**config.mk**
```make
export PLATFORM = asap7
export DESIGN_NAME = iob_wishbone_byte_adapter
export DESIGN_NICKNAME = d
export VERILOG_FILES = /design/src/rtl/iob_wishbone_byte_adapter_pkg.sv /design/src/rtl/iob_wishbone_lane_pick.sv /design/src/rtl/iob_wishbone_byte_adapter.sv
export SDC_FILE = /design/constraint.sdc
export NUM_CORES = 1
export LEC_CHECK = 0
export BUFFER_PORTS_ARGS = -buffer_cell BUFx2_ASAP7_75t_R
export CAP_MARGIN = 10
export CORE_ASPECT_RATIO = 0.5
export CORE_MARGIN = 2
export CORE_UTILIZATION = 25
export CORNER = TC
export CTS_BUF_LIST = BUFx4_ASAP7_75t_R BUFx8_ASAP7_75t_R
export DETAILED_ROUTE_END_ITERATION = 6
export GPL_ROUTABILITY_DRIVEN = 0
export SYNTH_ARGS = -nofsm -noshare
export SYNTH_HDL_FRONTEND = slang
export SYNTH_HIERARCHICAL = 1
export SYNTH_MINIMUM_KEEP_SIZE = 0
export SYNTH_SLANG_ARGS = --single-unit
```
**constraint.sdc**
```tcl
# times in ps, capacitances in fF
create_clock -name clk_i -period 612 [get_ports clk_i]
set_clock_uncertainty 5 [all_clocks]
set_input_delay 91.8 -clock clk_i [delete_from_list [all_inputs] [get_ports clk_i]]
set_output_delay 91.8 -clock clk_i [all_outputs]
set_load 1 [all_outputs]
```
**src/rtl/iob_wishbone_byte_adapter_pkg.sv**
```systemverilog
// Shared types and defaults for the 32/16-bit to 8-bit Wishbone byte adapter.
// The optional downstream timeout is enabled by IOB_WISHBONE_BYTE_ADAPTER_TIMEOUT_EN.
package iob_wishbone_byte_adapter_pkg;

    typedef enum logic [1:0] {
        IDLE = 2'd0,
        BYTE = 2'd1,
        DONE = 2'd2
    } state_t;

    localparam int unsigned DEF_ADDR_W      = 5;
    localparam int unsigned DEF_UP_DATA_W   = 32;
    localparam int unsigned DEF_TIMEOUT_CYC = 255;

    function automatic int unsigned lanes_of(input int unsigned up_data_w);
        return up_data_w / 8;
    endfunction

endpackage

```
**src/rtl/iob_wishbone_lane_pick.sv**
```systemverilog
// Lowest-set-bit finder over the remaining byte-lane mask.
module iob_wishbone_lane_pick #(
    parameter int unsigned LANES  = 4,
    parameter int unsigned LANE_W = 2
) (
    input  logic [LANES-1:0]  mask_i,
    output logic [LANE_W-1:0] lane_o,
    output logic              none_o
);

    // Scanning downward leaves the lowest set bit as the final winner.
    always_comb begin
        lane_o = '0;
        for (int unsigned i = LANES; i > 0; i--) begin
            if (mask_i[i-1]) begin
                lane_o = LANE_W'(i - 1);
            end
        end
        none_o = ~|mask_i;
    end

endmodule

```
**src/rtl/iob_wishbone_byte_adapter.sv**
```systemverilog
// Splits each upstream 16/32-bit Wishbone access into 8-bit downstream cycles, low lane first.
// Optional timeout per byte: define IOB_WISHBONE_BYTE_ADAPTER_TIMEOUT_EN.
module iob_wishbone_byte_adapter
    import iob_wishbone_byte_adapter_pkg::*;
#(
    parameter int unsigned ADDR_W      = DEF_ADDR_W,
    parameter int unsigned UP_DATA_W   = DEF_UP_DATA_W,
    parameter int unsigned TIMEOUT_CYC = DEF_TIMEOUT_CYC
) (
    input  logic                   clk_i,
    input  logic                   cke_i,
    input  logic                   rst_i,
    input  logic [ADDR_W-1:0]      up_adr_i,
    input  logic [UP_DATA_W-1:0]   up_dat_i,
    input  logic [UP_DATA_W/8-1:0] up_sel_i,
    input  logic                   up_we_i,
    input  logic                   up_cyc_i,
    input  logic                   up_stb_i,
    output logic [UP_DATA_W-1:0]   up_dat_o,
    output logic                   up_ack_o,
    output logic [ADDR_W-1:0]      dn_adr_o,
    output logic [7:0]             dn_dat_o,
    output logic                   dn_we_o,
    output logic                   dn_cyc_o,
    output logic                   dn_stb_o,
    output logic                   dn_sel_o,
    input  logic [7:0]             dn_dat_i,
    input  logic                   dn_ack_i,
    output logic                   err_o
);

    localparam int unsigned LANES  = lanes_of(UP_DATA_W);
    localparam int unsigned LANE_W = $clog2(LANES);
    localparam logic [ADDR_W-1:0] LANE_MASK = ADDR_W'(LANES - 1);

    state_t                 state_q, state_d;
    logic [ADDR_W-1:0]      adr_q, adr_d;
    logic [UP_DATA_W-1:0]   dat_q, dat_d;
    logic [LANES-1:0]       mask_q, mask_d;
    logic                   we_q, we_d;
    logic [UP_DATA_W-1:0]   acc_q, acc_d;

    logic [LANE_W-1:0]      lane;
    logic                   none_left;
    logic                   byte_done;
    logic                   in_byte;

`ifdef IOB_WISHBONE_BYTE_ADAPTER_TIMEOUT_EN
    logic [7:0]             cnt_q, cnt_d;
    logic                   err_q, err_d;
`endif

    iob_wishbone_lane_pick #(
        .LANES  (LANES),
        .LANE_W (LANE_W)
    ) u_lane_pick (
        .mask_i (mask_q),
        .lane_o (lane),
        .none_o (none_left)
    );

    always_ff @(posedge clk_i) begin
        if (rst_i) begin
            state_q <= IDLE;
            adr_q   <= '0;
            dat_q   <= '0;
            mask_q  <= '0;
            we_q    <= 1'b0;
            acc_q   <= '0;
`ifdef IOB_WISHBONE_BYTE_ADAPTER_TIMEOUT_EN
            cnt_q   <= '0;
            err_q   <= 1'b0;
`endif
        end else if (cke_i) begin
            state_q <= state_d;
            adr_q   <= adr_d;
            dat_q   <= dat_d;
            mask_q  <= mask_d;
            we_q    <= we_d;
            acc_q   <= acc_d;
`ifdef IOB_WISHBONE_BYTE_ADAPTER_TIMEOUT_EN
            cnt_q   <= cnt_d;
            err_q   <= err_d;
`endif
        end
    end

    always_comb begin
        state_d   = state_q;
        adr_d     = adr_q;
        dat_d     = dat_q;
        mask_d    = mask_q;
        we_d      = we_q;
        acc_d     = acc_q;
        byte_done = 1'b0;
`ifdef IOB_WISHBONE_BYTE_ADAPTER_TIMEOUT_EN
        cnt_d     = cnt_q;
        err_d     = err_q;
`endif

        case (state_q)
            IDLE: begin
                if (up_cyc_i && up_stb_i) begin
                    adr_d   = up_adr_i;
                    dat_d   = up_dat_i;
                    mask_d  = up_sel_i;
                    we_d    = up_we_i;
                    acc_d   = '0;
                    state_d = (up_sel_i != '0) ? BYTE : DONE;
`ifdef IOB_WISHBONE_BYTE_ADAPTER_TIMEOUT_EN
                    cnt_d   = '0;
                    err_d   = 1'b0;
`endif
                end
            end

            BYTE: begin
                if (none_left) begin
                    state_d = DONE;
                end else begin
                    if (dn_ack_i) begin
                        if (!we_q) begin
                            acc_d[8*lane +: 8] = dn_dat_i;
                        end
                        byte_done = 1'b1;
                    end
`ifdef IOB_WISHBONE_BYTE_ADAPTER_TIMEOUT_EN
                    // An unanswered byte is abandoned and reads back as all ones.
                    else if (cnt_q == 8'(TIMEOUT_CYC)) begin
                        if (!we_q) begin
                            acc_d[8*lane +: 8] = 8'hFF;
                        end
                        err_d     = 1'b1;
                        byte_done = 1'b1;
                    end else begin
                        cnt_d = cnt_q + 8'd1;
                    end
`endif
                    if (byte_done) begin
                        mask_d = mask_q & ~(LANES'(1) << lane);
`ifdef IOB_WISHBONE_BYTE_ADAPTER_TIMEOUT_EN
                        cnt_d  = '0;
`endif
                        if (mask_d == '0) begin
                            state_d = DONE;
                        end
                    end
                end
            end

            DONE: begin
                state_d = IDLE;
            end

            default: begin
                state_d = IDLE;
            end
        endcase
    end

    assign in_byte  = (state_q == BYTE);
    assign dn_cyc_o = in_byte;
    assign dn_stb_o = in_byte;
    assign dn_sel_o = in_byte;
    assign dn_we_o  = in_byte & we_q;
    assign dn_adr_o = in_byte ? ((adr_q & ~LANE_MASK) | ADDR_W'(lane)) : '0;
    assign dn_dat_o = in_byte ? dat_q[8*lane +: 8] : '0;
    assign up_ack_o = (state_q == DONE);
    assign up_dat_o = acc_q;

`ifdef IOB_WISHBONE_BYTE_ADAPTER_TIMEOUT_EN
    assign err_o = err_q;
`else
    assign err_o = 1'b0;
`endif

endmodule

```
After elaboration in Yosys (flattened, before gate mapping)
Cells that the tools add are included.
- register bits after elaboration: 76
- output and inout port bits: 51
- bits of input ports: 56
- word-level logic and storage cells: 59
- reduce and logical (&&, ||, !) cells: 10
- add/sub/neg operators: 1
- eq/ne operators: 9
- bitwise gates (word level): 4
- shift operators: 4
- multiplexer cells: 25
- operators by type and width (kind ; count):
    two-way mux 32 bit ; 4
    one-hot mux 32 bit (2 select lines) ; 1
    negator 5 -> 34 bit ; 1
    variable shift 8 x 34 -> 32 bit (first input constant) ; 1
    indexed part select 8 x 34 -> 32 bit ; 1
    bitwise mux 32 bit ; 1
    indexed part select 32 x 6 -> 8 bit ; 1
    two-way mux 2 bit ; 9
    two-way mux 4 bit ; 3
    two-way mux 8 bit ; 1
    one-hot mux 4 bit (2 select lines) ; 1
    inequality test 2 bit (second input constant) ; 3
    inequality test 3 bit (second input constant) ; 2
    AND reduction 6 bit ; 1
    two-way mux 5 bit ; 1
    bitwise OR 5 x 2 -> 5 bit ; 1
    AND reduction 5 bit ; 1
    AND 4 bit ; 1
    logical NOT 4 bit ; 1
    inequality test 2 x 1 -> 1 bit (second input constant) ; 2
    inverter 4 bit ; 1
    one-hot mux 2 bit (2 select lines) ; 1
    AND reduction 4 bit ; 1
    nonzero test 4 bit ; 1
    other kinds (10) ; 12

Depth between registers and ports, before layout
Gate-level depths: netlist (run 1).
- depth in word-level cells: 12
- depth in mapped cells: 10
- mapped depth without buffers: 9

Cells and area by module
Netlist (run 1), hierarchy kept.
- by module, submodules not included (module ; seq. area each (um^2) ; area an instance (um^2) ; cells an instance ; times used):
    iob_wishbone_byte_adapter ; 21.578 ; 56.075 ; 446 ; 1
    iob_wishbone_lane_pick ; 0.000 ; 0.598 ; 7 ; 1

Worst setup path before layout (run 1)
OpenSTA, ideal clock, no wires.
- path kind: register -> output
- start point: register mask_q[0]
- end point: output dn_dat_o[3]
- path buffers: 2
- stages on the path, launching flop included: 9
- required time: 515.2 ps
- slack: 255.7 ps
- arrival: 259.5 ps
- path through: DFFHQNx1 -> INVx1 -> NOR2x1 -> OA21x2 -> BUFx3 -> BUFx2 -> NAND2x1 -> OA211x2 -> OA21x2
- word-level cells in the longest chain between the ends: 3
- ends and longest elaborated chain (item ; RTL line ; source):
    start: declaration ; iob_wishbone_byte_adapter.sv:39 ; logic [LANES-1:0] mask_q, mask_d;
    start signal: assignment ; iob_wishbone_byte_adapter.sv:78 ; mask_q <= mask_d;
    two-way mux 2 bit ; iob_wishbone_lane_pick.sv:15 ; if (mask_i[i-1]) begin
    via lane[1] ; iob_wishbone_byte_adapter.sv:43 ; logic [LANE_W-1:0] lane;
    indexed part select 32 x 6 -> 8 bit ; iob_wishbone_byte_adapter.sv:167 ; assign dn_dat_o = in_byte ? dat_q[8*lane +: 8] : '0;
    two-way mux 8 bit ; iob_wishbone_byte_adapter.sv:167 ;
    end: declaration ; iob_wishbone_byte_adapter.sv:22 ; output logic [7:0] dn_dat_o,
The timed path passes the listed nets, and every way through them passes these cells.

Worst setup path in the final report (run 1)
- start point: register state_q[1]
- end point: output dn_dat_o[4]
- word-level cells in the longest chain between the ends: 2
- ends and longest elaborated chain (item ; RTL line ; source):
    start: declaration ; iob_wishbone_byte_adapter.sv:36 ; state_t state_q, state_d;
    start signal: assignment ; iob_wishbone_byte_adapter.sv:75 ; state_q <= state_d;
    == test 2 x 1 -> 1 bit ; iob_wishbone_byte_adapter.sv:161 ; assign in_byte = (state_q == BYTE);
    two-way mux 8 bit ; iob_wishbone_byte_adapter.sv:167 ;
No other way between the ends.

==> results.txt, run 1 <==
CTS H-tree lvls = 3
commonest cells after routing, fill and taps aside = BUFx2 (103), DFFHQNx1 (74), OA21x2 (59)
Bufs on Longest Clock Path = 2
row cnt = 38
Setup CP Type = reg -> out
CP max FO = 19
Port Buffer Count = 103
commonest non-fill, non-tap cell in the layout = BUFx2
area grow syn2layout = 13.8%
largest net degree at the start of global routing = 70
Startpoint Class = flop
syn_area_per_cell = 0.125 sq um
final setup TNS = 0 ps
Tcrit/Tclk final = 78.7%
total CTS buffers = 9
Worst Path Arrival = 385 ps
HP Class = in -> reg
Post-route DRC = 0
Critical Path End Type = output pin
vias in the first global route = 4067
# diodes = 0
Critical R2R Capture = adr_q[4]
Routed Antenna Nets = 0
max-cap viol count = 0
RSZ-0062 raised after global routing = no
Worst-path clk slew = 24 ps
Synth warnings = 33
cell depth of the worst flop-to-flop path = 4
synth unique cells = 29
post-route minimum period = 482 ps
drt pass-1 iters = 4
wire length after detailed routing = 1.43 mm
Hold Vio Cnt, Final = 0
TritonCTS clock tree = done
dpl hpwl = 1.07 mm
CTS Sinks = 74
CP delay by family, top = flip-flops
worst stage delay on the critical path = 122 ps
Setup Viol. Count Final = 0
worst path cell trace = NAND2x2 -> INVx1 -> OA21x2 -> BUFx2
Initial Utilization = 26.0%
worst hold path depth = 2
Post-Synthesis Cells = 453
Finished Core Util = 29.6%
clock root buffer = BUFx4
WL per Instance = 2.33 um
grt ovf = 0
Post-Syn Area = 56.7 sq um
core area = 218 sq um
via count = 4157
# fillers = 1056
reg2reg setup slack = 165 ps
final-report max-slew violation count = 0
Die ar. = 370 sq um
Synthesized Nets = 509
GRT Total Usage = 4.69%
Post-CTS Setup Inserts = 0
relative slew slack = 16.9%
PwrDens = 4970 nW/um^2
Worst-Margin Slew = 266 ps
IO Pins = 107
Post-CTS Resized = 0
Die Ht = 14.6 um
Clk Latency, worst-skew pair = 64 ps
total power = 0.000320 W
nets = 589
worst hold path startpoint = rst_i
first-pass GRT wire length = 2.17 mm
Yosys reg bits = 74
Hold Path End = mask_q[3]
fraction of layout instances using a drive strength above 1 = 52.6%
CP max stage cell = DFFHQNx1
P_leak = 65.4 nW
status = complete, no violations
reg-to-reg startpoint = state_q[1]
Crit path required time = 515 ps
Worst Path Buf+Inv = 2
maximum clock frequency = 2.08 GHz
initial drt markers = 87
Seq/Total Area, Yosys = 38.1%
Via-to-Cell Ratio = 6.77
Die X = 25.3 um
cts hold-fix bufs = 0
VDD IR-drop max = 1.24 mV
## per-layer routing
| layer | global-route usage, % | routed length (um) | vias up |
|---|---|---|---|
| M1 | - | - | 1670 |
| M2 | 9.34 | 549 | 2184 |
| M3 | 8.77 | 632 | 216 |
| M4 | 2.50 | 123 | 87 |
| M5 | 2.57 | 122 | 0 |
| M6 | 0 | 0 | 0 |
| M7 | 0 | 0 | - |
## flip-flops by register name (all words and copies together) (netlist names)
signal and count:
dat_q 32, state_q 2, up_dat_o 32, adr_q 3, mask_q 4, we_q 1
## power by group
part | switching (W) | internal [W]
registers | 0.00000731 | 0.000152
clock network | 0.0000518 | 0.0000399
logic | 0.0000382 | 0.0000307
## per-stage QoR
| stage | std cells | cell area, sq um | hold slack [ps] | setup slack [ps] |
|---|---|---|---|---|
| 6_report | 614 | 64.5 | 45.7 | 130 |
| 5_1_grt | 614 | 64.5 | 42.4 | 105 |
| 4_1_cts | 614 | 64.5 | 42.2 | 125 |
| 3_5_place_dp | 598 | 62.9 | 67.3 | 164 |
| 3_3_place_gp | 598 | 62.9 | 67.1 | 165 |
| 2_1_floorplan | 453 | 56.7 | 62.9 | 256 |
## layout make-up
type | instances | area, sq um | share of cell area (%)
Clock buffer | 11 | 1.27 | 1.97
Clock inverter | 5 | 0.335 | 0.520
Inverter | 61 | 2.80 | 4.34
Multi-Input combinational cell | 282 | 28.6 | 44.4
Sequential cell | 74 | 21.6 | 33.5
Tap cell | 76 | 2.22 | 3.44
Tie cell | 1 | 0.0437 | 0.0678
Timing Repair Buffer | 104 | 7.60 | 11.8
## worst max path at each step
stage                   to  cells after the start  startpoint  slack, ps
2_1_floorplan  dn_dat_o[3]                      8   mask_q[0]        256
3_3_place_gp     dat_q[16]                      4  state_q[1]        165
3_5_place_dp     dat_q[24]                      4  state_q[1]        164
4_1_cts        dn_dat_o[4]                      4  state_q[1]        125
5_1_grt        dn_dat_o[4]                      4  state_q[1]        105
6_report       dn_dat_o[4]                      4  state_q[1]        130
## cell families after synthesis
kind of cell	share of synthesized area [%]
buffers and inverters	11.3
other	0.0772
flip-flops	38.1
AND/OR/NAND/NOR	22.3
AO/OA/AOI/OAI	28.2
## cells in the mapped netlist (all sizes together)
library cell | n | share of area, %
AND2 | 37 | 5.7
AND3 | 9 | 1.4
AND4 | 6 | 1.1
AND5 | 4 | 1.4
AO21 | 26 | 4.0
AO211 | 1 | 0.41
AOI21 | 5 | 1.0
AOI211 | 2 | 0.62
BUF | 35 | 6.4
DFFHQN | 74 | 38
INV | 61 | 4.9
NAND2 | 44 | 7.1
NAND3 | 1 | 0.51
NOR2 | 27 | 4.2
OA21 | 59 | 11
OA211 | 54 | 11
OAI21 | 2 | 0.41
OR3 | 3 | 0.46
OR4 | 2 | 0.36
TIELO | 1 | 0.077
(Power assumes the default switching activity.)
==> run 2, diff against run 1 <==
==> constraint.sdc (replaced) <==
# times in ps, capacitances in fF
create_clock -name clk_i -period 490 [get_ports clk_i]
set_clock_uncertainty 5 [all_clocks]
set_input_delay 73.5 -clock clk_i [delete_from_list [all_inputs] [get_ports clk_i]]
set_output_delay 73.5 -clock clk_i [all_outputs]
set_load 1 [all_outputs]
==> run 2 against run 1 <==
Net effect:
- critical path depth up 4
- worst hold slack worse by 20 ps
- cell count up 0.65%
- count of clock-buffer cells in the layout unchanged
- worst setup slack worse by 110 ps
- largest power group unchanged
- flip-flop and latch count unchanged
- sequential power up 24%
- die area unchanged
- global-route usage about the same
- via count up 1.6%
- critical path type unchanged
- core utilization up 0.16 points
==> results.txt, run 2 (synthesis gave the netlist of run 1 again) <==
status = complete, no violations
Die Ht = 14.6 um (unchanged)
# diodes = 0 (unchanged)
footprint of the multi-input gates = 28.6 sq um (unchanged)
logic gate share of total power = 22.0% (+0.5 points)
Min Hold Slack = 26.0 ps (-19.6 ps)
fraction of layout instances using a drive strength above 1 = 53.0% (+0.35 points)
Post-Layout Inst Area = 64.8 sq um (+0.54%)
Via-to-Cell Ratio = 6.83 (+0.93%)
CP max stage cell = OA21x2
Clk Latency, worst-skew pair = 65 ps (about the same)
post-route minimum period = 473 ps
final-report max-slew violation count = 0 (unchanged)
initial drt markers = 102 (+17%)
Power Internal = 0.000279 W (+25%)
Hold Path End = mask_q[3]
Crit path required time = 412 ps (-104 ps)
dpl cell area = 63.2 sq um (+0.56%)
VDD IR-drop max = 1.56 mV (+26%)
Post-CTS Setup Inserts = 0 (unchanged)
CTS Sinks = 74 (unchanged)
P_leak = 66.1 nW (+1.0%)
HP Class = in -> reg
commonest non-fill, non-tap cell in the layout = BUFx2
Post-route DRC = 0 (unchanged)
worst hold path startpoint = rst_i
M2 wire length = 573 um (+4.4%)
Initial Utilization = 26.0% (unchanged)
drt pass-1 iters = 4 (unchanged)
final std cells w/o fill = 618 (+0.65%)
final setup TNS = 0 ps (unchanged)
total CTS buffers = 9 (unchanged)
commonest cells after routing, fill and taps aside = BUFx2 (103), DFFHQNx1 (74), OA21x2 (59)
worst stage delay on the critical path = 79 ps (-43 ps)
largest net degree at the start of global routing = 70 (unchanged)
FF/Latch Area = 21.6 sq um (unchanged)
Worst Path Buf+Inv = 3 (+1)
PwrDens = 6200 nW/um^2 (+25%)
Tcrit/Tclk final = 96.6%
CTS H-tree lvls = 3 (unchanged)
Die ar. = 370 sq um (unchanged)
grt ovf = 0 (unchanged)
most frequent CP cell = OA21x2
dpl hpwl = 1.08 mm (+1.1%)
relative slew slack = 21.6% (+4.7 points)
max-cap viol count = 0 (unchanged)
Worst-Margin Slew = 251 ps (-15.0 ps)
cts hold-fix bufs = 0 (unchanged)
reg2reg setup slack = 104 ps (-61 ps)
CP max FO = 36 (+17)
Routed Antenna Nets = 0 (unchanged)
wire length after detailed routing = 1.46 mm (+2.0%)
M3 WL post-DR = 622 um (-1.6%)
Switch Pwr = 0.000123 W (+26%)
Die X = 25.3 um (unchanged)
Worst Path Arrival = 395 ps (+10 ps)
nets = 593 (+0.68%)
Setup CP Type = reg -> out
Startpoint Class = flop
vias in the first global route = 3929 (-3.4%)
clock power share = 28.6% (about the same)
maximum clock frequency = 2.11 GHz
TritonCTS clock tree = done
Port Buffer Count = 103 (unchanged)
sequential power share = 49.3% (-0.5 points)
GRT Total Usage = 4.70% (+0.0080 points)
worst path cell trace = INVx1 -> NOR2x1 -> OA21x2 -> BUFx3 -> NAND2x1 -> OA211x2 -> OA21x2 -> BUFx2
cell depth of the worst flop-to-flop path = 8 (+4)
core area = 218 sq um (unchanged)
reg-to-reg startpoint = mask_q[0]
total length of routed M4 wires = 122 um (-0.81%)
via count = 4223 (+1.6%)
row cnt = 38 (unchanged)
WL per Instance = 2.36 um (+1.3%)
Post-CTS Resized = 0 (unchanged)
first-pass GRT wire length = 2.18 mm (+0.23%)
Worst-path clk slew = 24 ps (about the same)
area grow syn2layout = 14.4%
Critical R2R Capture = up_dat_o[5]
worst hold path depth = 2 (unchanged)
dpl cells = 602 (+0.67%)
Bufs on Longest Clock Path = 2 (unchanged)
Hold Vio Cnt, Final = 0 (unchanged)
CP delay by family, top = compound AO/OA/AOI/OAI gates
IO Pins = 107 (unchanged)
# fillers = 1031 (-2.4%)
RSZ-0062 raised after global routing = no
Critical Path End Type = output pin
switching share of power = 30.5% (+0.14 points)
clock root buffer = BUFx4
Setup Viol. Count Final = 0 (unchanged)
## run 2: worst reg2reg max path, delay by kind of cell, from the launching register on
kind                   cells  stage delay [ps]
DFF                        1               64
AOI/OAI and AO/OA          3              126
and+or+nand+nor            4              161
buffers and inverters      1               25
## run 2: layer usage
layer	share of wire, %	GRT usage, %
M2	39	9.47
M3	43	8.52
M4	8.4	2.53
M5	9.4	2.75
M6	0	0
M7	0	0
## run 2: metrics by stage
step / utilization (%) / power [W] / worst slack (ps)
2_1_floorplan: - / 0.000284 / 152
3_3_place_gp: 29.0 / 0.000295 / 98.4
3_5_place_dp: 29.0 / 0.000295 / 94.9
4_1_cts: 29.8 / 0.000405 / 18.8
5_1_grt: 29.8 / 0.000415 / 1.47
6_report: 29.8 / 0.000402 / 16.6
## run 2: worst max path at each step
stage	start	to	slack [ps]	depth (start not counted)
after CTS	mask_q[1]	dn_dat_o[7]	19	8
after global routing	mask_q[0]	dn_dat_o[7]	1	8
after detailed placement	mask_q[1]	dn_dat_o[7]	95	8
after floorplan	mask_q[0]	dn_dat_o[3]	152	8
after global placement	mask_q[0]	dn_dat_o[0]	98	8
final	mask_q[0]	dn_dat_o[7]	17	8
## run 2: layout make-up
class / instances / area share (%)
timing repair buffer: 108 / 12.3
clock buffer: 11 / 1.96
clock inverter: 5 / 0.517
sequential: 74 / 33.3
inverter: 61 / 4.32
tie: 1 / 0.0675
multi-input combinational: 282 / 44.2
tap: 76 / 3.42
## run 2: power groups by stage
stage / Sequential, W / Combinational [W] / Clock (W)
3_3_place_gp: 0.000206 / 0.0000885 / 0
2_1_floorplan: 0.000203 / 0.0000811 / 0
3_5_place_dp: 0.000206 / 0.0000892 / 0
5_1_grt: 0.000199 / 0.0000939 / 0.000123
6_report: 0.000198 / 0.0000886 / 0.000115
4_1_cts: 0.000198 / 0.0000895 / 0.000117
==> run 3, diff against run 2 <==
--- a/config.mk
+++ b/config.mk
@@ -5,6 +5,7 @@
 export SDC_FILE = /design/constraint.sdc
 export NUM_CORES = 1
 export LEC_CHECK = 0
+export ABC_AREA = 1
 export BUFFER_PORTS_ARGS = -buffer_cell BUFx2_ASAP7_75t_R
 export CAP_MARGIN = 10
 export CORE_ASPECT_RATIO = 0.5
==> run 3 against run 2 <==
Net effect:
- worst hold slack improved by 26 ps
- cell area increased by 8.3%
- synthesized area increased by 6.2%
- critical endpoint is now dn_dat_o[2]
- cell count increased by 3.2%
- wire length increased by 5.5%
- via count increased by 7.0%
- non-clock buffer count increased by 5
- count of clock-buffer cells in the layout decreased by 2
- total power increased by 53%
- sequential share of layout area decreased by 2.5 points
- combinational power increased to 2.9 times the previous value
- global-route usage about the same
==> results.txt, run 3 <==
commonest cells after routing, fill and taps aside = BUFx2 (103), INVx1 (77), DFFHQNx1 (74)
worst hold path depth = 3 (+1)
Synth warnings = 33 (unchanged)
CTS H-tree lvls = 3 (unchanged)
Post-Synthesis Cells = 468 (+3.3%)
vias in the first global route = 4297 (+9.4%)
Hold Path End = adr_q[4]
final-report max-slew violation count = 0 (unchanged)
Synthesized Nets = 524 (+2.9%)
Setup CP Type = reg -> out
relative slew slack = 19.4% (-2.2 points)
final std cells w/o fill = 638 (+3.2%)
dpl cells = 622 (+3.3%)
worst hold path startpoint = up_adr_i[4]
CP max FO = 9 (-75%)
pre-CTS worst setup slack = 99.1 ps (+4.24 ps)
FF/Latch Area = 21.6 sq um (unchanged)
syn_area_per_cell = 0.129 sq um (+2.8%)
Via-to-Cell Ratio = 7.08 (+3.6%)
Setup Viol. Count Final = 0 (unchanged)
cts hold-fix bufs = 0 (unchanged)
Die Ht = 15.0 um (+2.2%)
Tcrit/Tclk final = 92.3% (-4.3 points)
Crit path required time = 412 ps (about the same)
synth unique cells = 26 (-10%)
CTS Sinks = 74 (unchanged)
Post-CTS Setup Inserts = 0 (unchanged)
Post-synth top flop = DFFHQNx1
largest net degree at the start of global routing = 40 (-43%)
post-route minimum period = 452 ps (-21.3 ps)
Bufs on Longest Clock Path = 2 (unchanged)
Seq/Total Area, Yosys = 35.9% (-2.2 points)
CP max stage cell = DFFHQNx1
TritonCTS clock tree = done
PwrDens = 8760 nW/um^2 (+41%)
worst stage delay on the critical path = 50 ps (-29 ps)
via count = 4517 (+7.0%)
Die ar. = 388 sq um (+4.8%)
Worst-path clk slew = 17 ps (-7 ps)
Post-Syn Area = 60.2 sq um (+6.2%)
# fillers = 1081 (+4.8%)
IO Pins = 107 (unchanged)
WL per Instance = 2.41 um (+2.2%)
initial drt markers = 104 (+2.0%)
dpl hpwl = 1.12 mm (+3.5%)
drt pass-1 iters = 3 (-1)
total CTS buffers = 9 (unchanged)
Post-route DRC = 0 (unchanged)
slack of the critical path = 37.8 ps (+21.3 ps)
GRT Total Usage = 4.71% (+0.0076 points)
most frequent cell after synthesis = INVx1
row cnt = 40 (+5.3%)
VDD IR-drop max = 2.69 mV (+73%)
Critical R2R Capture = up_dat_o[20]
Routed Antenna Nets = 0 (unchanged)
synth cell count leaders = INVx1 (77), DFFHQNx1 (74), OAI21x1 (40), AOI21x1 (37)
Post-CTS Resized = 0 (unchanged)
clock root buffer = BUFx8
area leader, netlist = DFFHQNx1
status = complete, no violations
grt ovf = 0 (unchanged)
wire length after detailed routing = 1.54 mm (+5.5%)
cell depth of the worst flop-to-flop path = 11 (+3)
worst path cell trace = INVx1 -> INVx2 -> NAND2x1 -> AOI21x1 -> INVx1 -> NAND2x1 -> INVx1 -> AO22x1 -> OA21x2 -> BUFx2
nets = 609 (+2.7%)
P_leak = 61.1 nW (-7.5%)
Startpoint Class = flop
post-synthesis async set-or-reset flop share = 0% (unchanged)
reg2reg setup slack = 95 ps (-9 ps)
footprint of the multi-input gates = 31.8 sq um (+11%)
Min Hold Slack = 51.5 ps (+25.5 ps)
HP Class = in -> reg
Initial Utilization = 25.5% (-0.55 points)
fraction of layout instances using a drive strength above 1 = 34.4% (-19 points)
maximum clock frequency = 2.21 GHz (+4.7%)
Worst Path Arrival = 374 ps (-21 ps)
reg-to-reg startpoint = mask_q[2]
core area = 236 sq um (+8.5%)
max-cap viol count = 0 (unchanged)
RSZ-0062 raised after global routing = no
total power = 0.000615 W (+53%)
Hold Vio Cnt, Final = 0 (unchanged)
share of the synthesized area in the top cell type = 35.9% (-2.2 points)
Critical Path End Type = output pin
Port Buffer Count = 103 (unchanged)
Clk Latency, worst-skew pair = 55 ps (-10 ps)
Worst-Margin Slew = 258 ps (+7.07 ps)
final setup TNS = 0 ps (unchanged)
most frequent CP cell = INVx1
commonest non-fill, non-tap cell in the layout = BUFx2
Die X = 25.9 um (+2.6%)
area grow syn2layout = 16.6%
first-pass GRT wire length = 2.33 mm (+7.0%)
Yosys reg bits = 74 (unchanged)
# diodes = 0 (unchanged)
ranking of synthesized cells by area = DFFHQNx1 (36%), NAND3x1 (8.8%), OAI21x1 (7.8%)
-- run 3: changes by cell type in the layout (fill, tap and decap cells not counted), moves of 31 or more --
cell	before	now
OA21x2	59	8
NAND3x1	0	33
OR4x1	2	33
OAI21x1	2	40
NAND2x1	41	7
AOI21x1	5	37
-- run 3: routing by layer --
layer  GRT usage [%]  routed length (um)  share of wire, %  up-vias
M7                 0                   0                 0        -
M6                 0                   0                 0        0
M5              2.80                 137               8.9        2
M4              1.46                  87               5.7      103
M3              9.60                 754                49      242
M2              9.17                 557                36     2409
M1                 -                   -                 -     1761
-- run 3: logic make-up (layout without fill, tap and decap cells) --
kind of cell	count (synthesis)	in the layout	synth area share (%)
and+or+nand+nor	128	128	24.6
AOI/OAI and AO/OA	145	145	28.2
other	1	1	0.0727
DFF	74	74	35.9
buffers and inverters	120	210	11.3
-- run 3: worst max-delay path by stage --
stage                    from           to  slack (ps)  cells after the start
global route        mask_q[2]  dn_dat_o[7]          23                     10
finish              mask_q[2]  dn_dat_o[2]          38                     10
floorplan           mask_q[2]  dn_dat_o[5]         102                     10
CTS                 mask_q[2]  dn_dat_o[2]          38                     10
detailed placement  mask_q[2]  dn_dat_o[2]          99                     10
global placement    mask_q[2]  dn_dat_o[7]          99                     10
-- run 3: power breakdown --
part	switching [W]	internal (W)	total [W]
Combinational	0.000186	0.0000718	0.000258
Clock	0.0000757	0.0000700	0.000146
Sequential	0.00000715	0.000204	0.000211
Total	0.000269	0.000345	0.000615
-- run 3: final cells by class --
cell class,count,share of cell area (%)
Timing Repair Buffer,113,12.0
Clock inverter,7,1.20
Tap cell,80,3.32
Multi-Input combinational cell,273,45.2
Inverter,81,5.15
Clock buffer,9,2.24
Tie cell,1,0.0623
Sequential cell,74,30.7
-- run 3: worst max-delay path: cells and delay by family (launching register included) --
family / cells / cell delay [ps]
AO/OA/AOI/OAI: 3 / 93
buffers and inverters: 5 / 133
flip-flops: 1 / 50
AND/OR/NAND/NOR: 2 / 41
-- run 3: metrics by stage --
step | cell area [sq um] | utilization, %
floorplan | 60.2 | -
global placement | 67.8 | 28.7
detailed placement | 67.8 | 28.7
CTS | 70.2 | 29.7
global route | 70.2 | 29.7
finish | 70.2 | 29.7
